$ cat src/rtl/contador_decrescente_pkg.sv
// -----------------------------------------------------------------------------
// contador_decrescente_pkg
// Shared definitions for the loadable down-counter:
//   estado_t    - 2-bit state encoding. ILEGAL names the unused code so that
//                 a raw register value can always be cast to the enum.
//   DECREMENTO  - adder operand that turns "A + B" into "A - 1" on 8 bits.
// -----------------------------------------------------------------------------
package contador_decrescente_pkg;

    typedef enum logic [1:0] {
        OCIOSO   = 2'b00,
        CONTANDO = 2'b01,
        FIM      = 2'b10,
        ILEGAL   = 2'b11
    } estado_t;

    // Two's-complement -1 on the shared 8-bit adder.
    localparam logic [7:0] DECREMENTO = 8'hFF;

endpackage

$ cat src/rtl/contador_decrescente_if.sv
// -----------------------------------------------------------------------------
// contador_decrescente_if
// Bundle of the counter's control and status signals.
//   Load      start request (driven by master)
//   Valor     initial count, WIDTH bits (driven by master)
//   Habilita  count enable (driven by master)
//   Q         current count, WIDTH bits (driven by slave)
//   Ocupado   high while counting (driven by slave)
//   Fim       one-cycle completion pulse (driven by slave)
// Modports: master = user of the counter, slave = the counter itself.
// -----------------------------------------------------------------------------
interface contador_decrescente_if #(
    parameter int WIDTH = 3
);
    logic             Load;
    logic [WIDTH-1:0] Valor;
    logic             Habilita;
    logic [WIDTH-1:0] Q;
    logic             Ocupado;
    logic             Fim;

    modport master (
        output Load, Valor, Habilita,
        input  Q, Ocupado, Fim
    );

    modport slave (
        input  Load, Valor, Habilita,
        output Q, Ocupado, Fim
    );
endinterface

$ cat src/rtl/contador_decrescente_logica_proximo_estado_dec.sv
// -----------------------------------------------------------------------------
// logica_proximo_estado_dec
// Combinational core of the down-counter: next state, Q mux (hold / load /
// decrement) and output decode from the registered state.
//   estado_q_i  current state
//   q_q_i       current count
//   q_dec_i     current count minus one (from the adder)
//   load_i, valor_i, habilita_i  handshake inputs
//   estado_d_o  next state
//   q_d_o       next count
//   ocupado_o   decoded from state only
//   fim_o       decoded from state only
// -----------------------------------------------------------------------------
module logica_proximo_estado_dec
    import contador_decrescente_pkg::*;
#(
    parameter int WIDTH = 3
) (
    input  estado_t          estado_q_i,
    input  logic [WIDTH-1:0] q_q_i,
    input  logic [WIDTH-1:0] q_dec_i,
    input  logic             load_i,
    input  logic [WIDTH-1:0] valor_i,
    input  logic             habilita_i,
    output estado_t          estado_d_o,
    output logic [WIDTH-1:0] q_d_o,
    output logic             ocupado_o,
    output logic             fim_o
);
    always_comb begin
        estado_d_o = estado_q_i;
        q_d_o      = q_q_i;
        ocupado_o  = 1'b0;
        fim_o      = 1'b0;

        case (estado_q_i)
            OCIOSO: begin
                if (load_i) begin
                    q_d_o = valor_i;
                    // A zero load has nothing to count: finish straight away.
                    estado_d_o = (valor_i == '0) ? FIM : CONTANDO;
                end
            end
            CONTANDO: begin
                ocupado_o = 1'b1;
                if (habilita_i) begin
                    q_d_o = q_dec_i;
                    if (q_q_i == WIDTH'(1)) begin
                        estado_d_o = FIM;
                    end
                end
            end
            FIM: begin
                fim_o      = 1'b1;
                estado_d_o = OCIOSO;
            end
            default: begin
                // Unused encoding recovers to idle on the next edge.
                estado_d_o = OCIOSO;
            end
        endcase
    end
endmodule

$ cat src/rtl/flipflopd.sv
// -----------------------------------------------------------------------------
// FlipFlopD
// W-bit D register, rising-edge clocked, asynchronous active-low clear.
//   Clk    clock
//   Reset  0 clears Q immediately
//   D      next value
//   Q      registered value
// -----------------------------------------------------------------------------
module FlipFlopD #(
    parameter int W = 1
) (
    input  logic         Clk,
    input  logic         Reset,
    input  logic [W-1:0] D,
    output logic [W-1:0] Q
);
    always_ff @(posedge Clk or negedge Reset) begin
        if (!Reset) begin
            Q <= '0;
        end else begin
            Q <= D;
        end
    end
endmodule

$ cat src/rtl/somador8bits.sv
// -----------------------------------------------------------------------------
// Somador8Bits
// Combinational 8-bit adder with carry in and carry out.
//   A, B   operands
//   Cin    carry in
//   S      sum
//   Cout   carry out
// -----------------------------------------------------------------------------
module Somador8Bits (
    input  logic [7:0] A,
    input  logic [7:0] B,
    input  logic       Cin,
    output logic [7:0] S,
    output logic       Cout
);
    assign {Cout, S} = {1'b0, A} + {1'b0, B} + {8'b0, Cin};
endmodule

$ cat src/rtl/contador_decrescente.sv
// -----------------------------------------------------------------------------
// contador_decrescente
// Loadable synchronous down-counter with start/busy/done handshake, used as a
// programmable delay / timeout element.
//   Clk    system clock, rising edge
//   Reset  asynchronous active-low clear
//   bus    slave side of contador_decrescente_if (Load, Valor, Habilita in;
//          Q, Ocupado, Fim out)
// WIDTH must lie in 1..8 since the decrement runs on the 8-bit adder.
// -----------------------------------------------------------------------------
module contador_decrescente
    import contador_decrescente_pkg::*;
#(
    parameter int WIDTH = 3
) (
    input  logic                  Clk,
    input  logic                  Reset,
    contador_decrescente_if.slave bus
);
    logic [1:0]       estado_bits_q;
    estado_t          estado_q;
    estado_t          estado_d;
    logic [WIDTH-1:0] q_q;
    logic [WIDTH-1:0] q_d;
    logic [7:0]       soma;
    logic             unused_carry;

    FlipFlopD #(.W(2)) u_ff_estado (
        .Clk   (Clk),
        .Reset (Reset),
        .D     (estado_d),
        .Q     (estado_bits_q)
    );

    assign estado_q = estado_t'(estado_bits_q);

    FlipFlopD #(.W(WIDTH)) u_ff_q (
        .Clk   (Clk),
        .Reset (Reset),
        .D     (q_d),
        .Q     (q_q)
    );

    // Q - 1 = Q + 0xFF (mod 256); only the low WIDTH bits matter.
    Somador8Bits u_somador (
        .A    (8'(q_q)),
        .B    (DECREMENTO),
        .Cin  (1'b0),
        .S    (soma),
        .Cout (unused_carry)
    );

    generate
        if (WIDTH < 8) begin : g_alto
            logic [7-WIDTH:0] unused_alto;
            assign unused_alto = soma[7:WIDTH];
        end
    endgenerate

    logica_proximo_estado_dec #(.WIDTH(WIDTH)) u_logica (
        .estado_q_i (estado_q),
        .q_q_i      (q_q),
        .q_dec_i    (soma[WIDTH-1:0]),
        .load_i     (bus.Load),
        .valor_i    (bus.Valor),
        .habilita_i (bus.Habilita),
        .estado_d_o (estado_d),
        .q_d_o      (q_d),
        .ocupado_o  (bus.Ocupado),
        .fim_o      (bus.Fim)
    );

    assign bus.Q = q_q;
endmodule

$ cat src/flat_wrapper.sv
// flat-port wrapper written by rule: the top's interface ports become plain ports
module contador_decrescente_flat import contador_decrescente_pkg::*;
#(
    parameter int WIDTH = 3
)
  (Clk, Reset, bus_Load, bus_Valor, bus_Habilita, bus_Q, bus_Ocupado, bus_Fim);
  contador_decrescente_if #(.WIDTH(WIDTH)) bus_i ();
  input  logic Clk;
  input  logic Reset;
  input wire logic [$bits(bus_i.Load)-1:0] bus_Load;
  input wire logic [$bits(bus_i.Valor)-1:0] bus_Valor;
  input wire logic [$bits(bus_i.Habilita)-1:0] bus_Habilita;
  output wire logic [$bits(bus_i.Q)-1:0] bus_Q;
  output wire logic [$bits(bus_i.Ocupado)-1:0] bus_Ocupado;
  output wire logic [$bits(bus_i.Fim)-1:0] bus_Fim;
  assign bus_i.Load = bus_Load;
  assign bus_i.Valor = bus_Valor;
  assign bus_i.Habilita = bus_Habilita;
  assign bus_Q = bus_i.Q;
  assign bus_Ocupado = bus_i.Ocupado;
  assign bus_Fim = bus_i.Fim;
  contador_decrescente #(.WIDTH(WIDTH)) u_core (.Clk(Clk), .Reset(Reset), .bus(bus_i));
endmodule
$ cat config.mk
export PLATFORM = ihp-sg13g2
export DESIGN_NAME = contador_decrescente_flat
export DESIGN_NICKNAME = d
export VERILOG_FILES = /design/src/rtl/contador_decrescente_pkg.sv /design/src/rtl/contador_decrescente_if.sv /design/src/rtl/contador_decrescente_logica_proximo_estado_dec.sv /design/src/rtl/flipflopd.sv /design/src/rtl/somador8bits.sv /design/src/rtl/contador_decrescente.sv /design/src/flat_wrapper.sv
export SDC_FILE = /design/constraint.sdc
export NUM_CORES = 1
export LEC_CHECK = 0
export BUFFER_PORTS_ARGS = -buffer_cell sg13g2_buf_4
export CAP_MARGIN = 10
export CORE_AREA = 20 20 83 86
export CTS_BUF_LIST = sg13g2_buf_16
export CTS_CLUSTER_DIAMETER = 40
export DETAILED_ROUTE_END_ITERATION = 8
export DIE_AREA = 0 0 103 106
export GPL_ROUTABILITY_DRIVEN = 0
export GPL_TIMING_DRIVEN = 0
export SLEW_MARGIN = 10
export SYNTH_ARGS = -nofsm -noshare
export SYNTH_HDL_FRONTEND = slang
export SYNTH_SLANG_ARGS = --single-unit
$ cat constraint.sdc
create_clock -name Clk -period 0.98 [get_ports Clk]
set_input_delay 0.098 -clock Clk [delete_from_list [all_inputs] [get_ports Clk]]
set_output_delay 0.098 -clock Clk [all_outputs]
set_load 0.02 [all_outputs]
==> impl_results.md, run 1 <==
- Area Growth Syn to Fin: 50.6%
- Hold Crit Class: in -> async
- Synth Area per Inst: about 15 um2
- # clock sinks: 5
- Ant. Diodes: 0
- Placed cell area: around 780 um2
- Vias in the first global route: between 300 and 400
- Slew HR: a little over nine tenths
- Routed Metal3 length: between 700 and 800 um
- CTS root buffer: buf_16
- Core area: approximately 3800 um2
- Metal4 routed WL: 11 um
- Final setup skew: ~0.00026 ns
- MaxCap Viol Count: 0
- Nets: 65
- Netlist cell types: 19
- Final period util: 90.1%
- Largest net degree at the start of global routing: 9
- Pins over their fanout limit: 0
- Most frequent cell after synthesis: dfrbpq_1
- Finished layout cell area: slightly above 900 um2
- Antenna-violating nets left: 0
- Setup TNS: 0 ns
- Post-Layout Cell Count: 57
- Top cells by count, synth: dfrbpq_1, inv_1, nor2_1
- Worst-margin pin slew: between 0.1 and 0.15 ns
- Type of the worst setup path: reg -> reg
- CTS Buffer Depth: 2
- First-pass GRT wire length: ~2200 um
- # DRC: 0
- # H-tree levels: 1
- CTS Hold Bufs: 0
- Total CTS buffers: 3
- Starting Density: between 10% and 20%
- Reg clk slew, reported paths: approximately 0.02 ns
- Port bufs: 11
- # IOs: 12
- Worst-skew pair later-pin latency: between 0.1 and 0.15 ns
- Largest area contributor in the netlist: dfrbpq_1
- Initial antenna violation count: 0
- Die Wd: 103 um
- Top FF cell, synth: dfrbpq_1
- Cells after Synth: 41
- Lkg Pwr: roughly 190 nW
- Power Density: roughly 1500 nW/um2
- Dpl cells: 53
- Total number of vias: approximately 350
- Count of final setup violators: 0
- Drt initial violations: 34
- Wire length on Metal2: around 600 um
- Row Count: 16
- Post-layout util: approximately 24%
- Mapped Area: a little over 600 um2
- Worst Setup End Kind: flip-flop
- WL/cell: between 20 and 25 um
- Fmax: approximately 1100 MHz
- Critical path peak fanout: 8
- YS warnings: 1
- DR pass1 iterations: 4
- Mapped Nets: 48
- CTS tree: built
- Die footprint: between 10000 and 15000 um2
- Status: completed
- Worst Path Arrival: 0.87 ns
- Worst hold margin: between 0.15 and 0.2 ns
- Synth top area share: 39.9%
- Share of cells above drive strength 1: about 28%
- Tap cells: 0
- Die Ht: 106 um
- Gr usage total: approximately 1.9%
- Post-DP HPWL: about 1100 um
- Vias/cell: about 6.1
- Largest cells by area after synthesis: dfrbpq_1, a221oi_1, nor2_1
- Crit path required time: 0.96 ns
- Overflow after GRT: 0
- Worst ir drop on vdd: roughly 5600 uV
- Synthesized flop and latch total: 5
- RSZ-0062 raised after global routing: false
- Crit path time final: about 0.88 ns
- Final hold violation count: 0
- Pins over their slew limit: 0
- Startpoint Class: flip-flop
- WL final: roughly 1300 um
- Register area share after synthesis: approximately two fifths
[layout by cell type (no fill, tap or decap), types with 2 or more instances in the layout]
| cell | count |
|---|---|
| buf_4 | 11 |
| inv_1 | 5 |
| dfrbpq_1 | 5 |
| nor2_1 | 4 |
| nand2b_1 | 3 |
| nor3_1 | 3 |
| a21oi_1 | 3 |
| a221oi_1 | 3 |
| buf_16 | 3 |
| nor2b_1 | 2 |
| nor4_1 | 2 |
| a21o_1 | 2 |
| nand2_1 | 2 |
[final cells by class]
class,count,area [um2]
plain buffers,1,23.6
clock buffers,3,136
clock inverters,1,5.44
fillers,261,2850
inverters,4,21.8
multi-input cells,31,323
flip-flops and latches,5,245
repair buffers,12,169
[per-layer routing]
layer | track usage [%] | vias up | part of all wire (%)
Metal1 | - | 185 | -
Metal2 | 4.37 | 158 | 45
Metal3 | 3.32 | 2 | 54
Metal4 | 0 | 0 | 0.83
Metal5 | 0 | - | 0
[metrics by stage]
step           total power [mW]  setup WS (ns)
2_1_floorplan             0.711          0.212
6_report                   1.43         0.0971
3_3_place_gp              0.891          0.206
5_1_grt                    1.51         0.0469
3_5_place_dp              0.894         0.0398
4_1_cts                    1.44         0.0282
[sequential cells by signal, summed over array words and instances (netlist names)]
register              count
u_core.u_ff_estado.Q      2
u_core.u_ff_q.Q           3
[where the power goes]
group          total (mW)  switching [mW]  internal (mW)
registers           0.460          0.0700          0.390
logic               0.431           0.204          0.226
clock network       0.540          0.0926          0.447
[final timing paths]
kind | start | endpoint | slack (ns) | cells after the start
max | u_core.u_ff_estado.Q[0] | u_core.u_ff_q.Q[1] | 0.1 | 5
min | Reset | u_core.u_ff_estado.Q[1] | 0.18 | 1
max reg2reg | u_core.u_ff_estado.Q[0] | u_core.u_ff_q.Q[1] | 0.1 | 5
min reg2reg | u_core.u_ff_estado.Q[1] | u_core.u_ff_estado.Q[1] | 0.36 | 1
max in group asynchronous | Reset | u_core.u_ff_estado.Q[0] | 0.78 | 1
min in group Clk | bus_Load | u_core.u_ff_estado.Q[0] | 0.20 | 3
[kinds of logic (layout without fill, tap and decap cells)]
logic type | after synthesis | in the layout | share of synthesized area [%]
and+or+nand+nor | 20 | 20 | 30.8
AOI/OAI and AO/OA | 10 | 10 | 18.9
DFF | 5 | 5 | 39.9
buffers and inverters | 5 | 21 | 7.40
muxes | 1 | 1 | 2.96
[repair_timing]
item                                    in CTS  in global routing
endpoints found under the setup margin       0                  2
setup buffers                                0                  0
resized for setup                            0                  1
[critical path: stages, from the launching register on]
cell and delay [ns]:
dfrbpq_1 0.20, buf_8 0.09, buf_2 0.11, mux2_1 0.18
and2_1 0.08, a22oi_1 0.08
Note: power is estimated with default switching activity, not from simulation.
==> run 2, diff against run 1 <==
--- a/config.mk
+++ b/config.mk
@@ -14,6 +14,7 @@
 export DIE_AREA = 0 0 103 106
 export GPL_ROUTABILITY_DRIVEN = 0
 export GPL_TIMING_DRIVEN = 0
+export REMOVE_ABC_BUFFERS = 1
 export SLEW_MARGIN = 10
 export SYNTH_ARGS = -nofsm -noshare
 export SYNTH_HDL_FRONTEND = slang
==> impl_results.md, run 2 (synthesized netlist as in run 1, its figures left out) <==
- Worst Setup End Kind: flip-flop (unchanged)
- RSZ-0062 raised after global routing: false (unchanged)
- Area Growth Syn to Fin: 47.6% (was 50.6%)
- WL/cell: 24.0 um (was 23.1 um)
- Vias/cell: 6.11 (was 6.05)
- Total CTS buffers: 3 (unchanged)
- Worst-skew pair later-pin latency: 0.12 ns (about the same)
- Critical path peak fanout: 8 (unchanged)
- Overflow after GRT: 0 (unchanged)
- Ant. Diodes: 0 (unchanged)
- Die Wd: 103 um (unchanged)
- Fillers: 273 (was 261)
- WL final: 1370 um (was 1320 um)
- Tap cells: 0 (unchanged)
- Largest regs: u_core.u_ff_q.Q (3), u_core.u_ff_estado.Q (2) (unchanged)
- Post-CTS resize count: 0 (unchanged)
- Row Count: 16 (unchanged)
- Placed cell area: 764 um2 (was 780 um2)
- Slew HR: 94.0% (was 94.4%)
- Lkg Pwr: 184 nW (was 186 nW)
- Power Density: 1550 nW/um2 (about the same)
- Number of flip-flops in the largest register: 3 (unchanged)
- # DRC: 0 (unchanged)
- Core area: 3770 um2 (unchanged)
- # H-tree levels: 1 (unchanged)
- Total number of vias: 348 (was 345)
- Commonest non-fill, non-tap cell in the layout: buf_4 (unchanged)
- Gr usage total: 1.92% (was 1.89%)
- # clock sinks: 5 (unchanged)
- Post-CTS setup buffers: 0 (unchanged)
- Final hold violation count: 0 (unchanged)
- Worst ir drop on vdd: 6080 uV (was 5580 uV)
- Type of the worst setup path: reg -> reg (unchanged)
- DR pass1 iterations: 3 (was 4)
- R2R Setup Slk: 0.12 ns (was 0.1 ns)
- Crit path time final: 0.864 ns (was 0.883 ns)
- # IOs: 12 (unchanged)
- MaxCap Viol Count: 0 (unchanged)
- Vias in the first global route: 354 (was 376)
- Nets: 65 (unchanged)
- Power, Total: 1.40 mW (was 1.43 mW)
- Worst Path Arrival: 0.84 ns (was 0.87 ns)
- Hold Crit Class: in -> async (unchanged)
- CTS Buffer Depth: 2 (unchanged)
- Starting Density: 16.2% (unchanged)
- CTS root buffer: buf_16 (unchanged)
- Worst-margin pin slew: 0.151 ns (was 0.142 ns)
- Status: completed (unchanged)
- Most frequent cells in the layout: buf_4, inv_1, dfrbpq_1, nor2_1 (unchanged)
- Die footprint: 10900 um2 (unchanged)
- Pins over their slew limit: 0 (unchanged)
- CTS Hold Bufs: 0 (unchanged)
- Reg clk slew, reported paths: 0.02 ns (about the same)
- Count of final setup violators: 0 (unchanged)
- Dpl cells: 53 (unchanged)
- FF-to-FF End: u_core.u_ff_q.Q[2] (was u_core.u_ff_q.Q[1])
- Top reg by flops: u_core.u_ff_q.Q (unchanged)
- First-pass GRT wire length: 2170 um (about the same)
- Setup TNS: 0 ns (unchanged)
- Fmax: 1160 MHz (was 1130 MHz)
- Post-Layout Cell Count: 57 (unchanged)
- Die Ht: 106 um (unchanged)
- Largest net degree at the start of global routing: 9 (unchanged)
- Final period util: 88.2% (was 90.1%)
- Initial antenna violation count: 0 (unchanged)
- Port bufs: 11 (unchanged)
- Worst Reg-to-Reg Cells: 4 (was 5)
- Final setup skew: 0.000290 ns (was 0.000257 ns)
- Post-DP HPWL: 1180 um (was 1110 um)
- Startpoint Class: flip-flop (unchanged)
- Crit path required time: 0.95 ns (was 0.96 ns)
- Pins over their fanout limit: 0 (unchanged)
- Finished layout cell area: 905 um2 (was 924 um2)
- CTS tree: built (unchanged)
- Drt initial violations: 19 (was 34)
- FF-to-FF Start: u_core.u_ff_estado.Q[0] (unchanged)
- Antenna-violating nets left: 0 (unchanged)
- Share of cells above drive strength 1: 24.6% (was 28.1%)
==> run 2: changes by cell type in the layout (fill, tap and decap cells not counted) <==
cell,previous run,this run
buf_2,1,0
buf_1,0,2
buf_8,1,0
==> run 2: metrics by stage <==
stage | hold WS, ns | setup slack [ns] | util (%)
after floorplan | 0.195 | 0.201 | -
after global placement | 0.296 | 0.103 | 19.9
after detailed placement | 0.298 | 0.131 | 20.2
after CTS | 0.176 | 0.123 | 24.0
after global routing | 0.178 | 0.0462 | 24.0
final | 0.177 | 0.116 | 24.0
==> run 2: worst max-delay path by stage <==
stage | start | to | slack (ns) | depth (start not counted)
finish | u_core.u_ff_estado.Q[0] | u_core.u_ff_q.Q[2] | 0.12 | 4
global route | u_core.u_ff_estado.Q[0] | u_core.u_ff_q.Q[2] | 0.05 | 4
detailed placement | u_core.u_ff_estado.Q[0] | u_core.u_ff_q.Q[2] | 0.13 | 4
global placement | u_core.u_ff_estado.Q[0] | u_core.u_ff_estado.Q[1] | 0.10 | 3
floorplan | u_core.u_ff_estado.Q[0] | u_core.u_ff_estado.Q[1] | 0.20 | 3
CTS | u_core.u_ff_estado.Q[0] | u_core.u_ff_q.Q[2] | 0.12 | 4
==> run 2: routing by layer <==
metal   wire (um)  GRT usage [%]  part of all wire [%]
Metal2        649           4.32                    47
Metal3        715           3.46                    52
Metal4          3              0                  0.22
Metal5          0              0                     0
==> run 2: area by class of cell <==
type | count | area (um2) | area share [%]
Sequential cell | 5 | 245 | 27.1
Multi-Input combinational cell | 31 | 323 | 35.7
Inverter | 4 | 21.8 | 2.40
Clock inverter | 1 | 5.44 | 0.601
Timing Repair Buffer | 13 | 174 | 19.2
Clock buffer | 3 | 136 | 15.0
==> run 2: worst max-delay path, stage by stage (launching register included) <==
cell      delay [ns]
dfrbpq_1        0.18
buf_1           0.16
nor2b_1         0.18
a221oi_1        0.10
nor4_1          0.11
==> run 2: power breakdown <==
part           internal [mW]  total, mW  switching (mW)
registers              0.390      0.460          0.0695
logic                  0.201      0.404           0.203
clock network          0.447      0.538          0.0909
total                   1.04       1.40           0.364
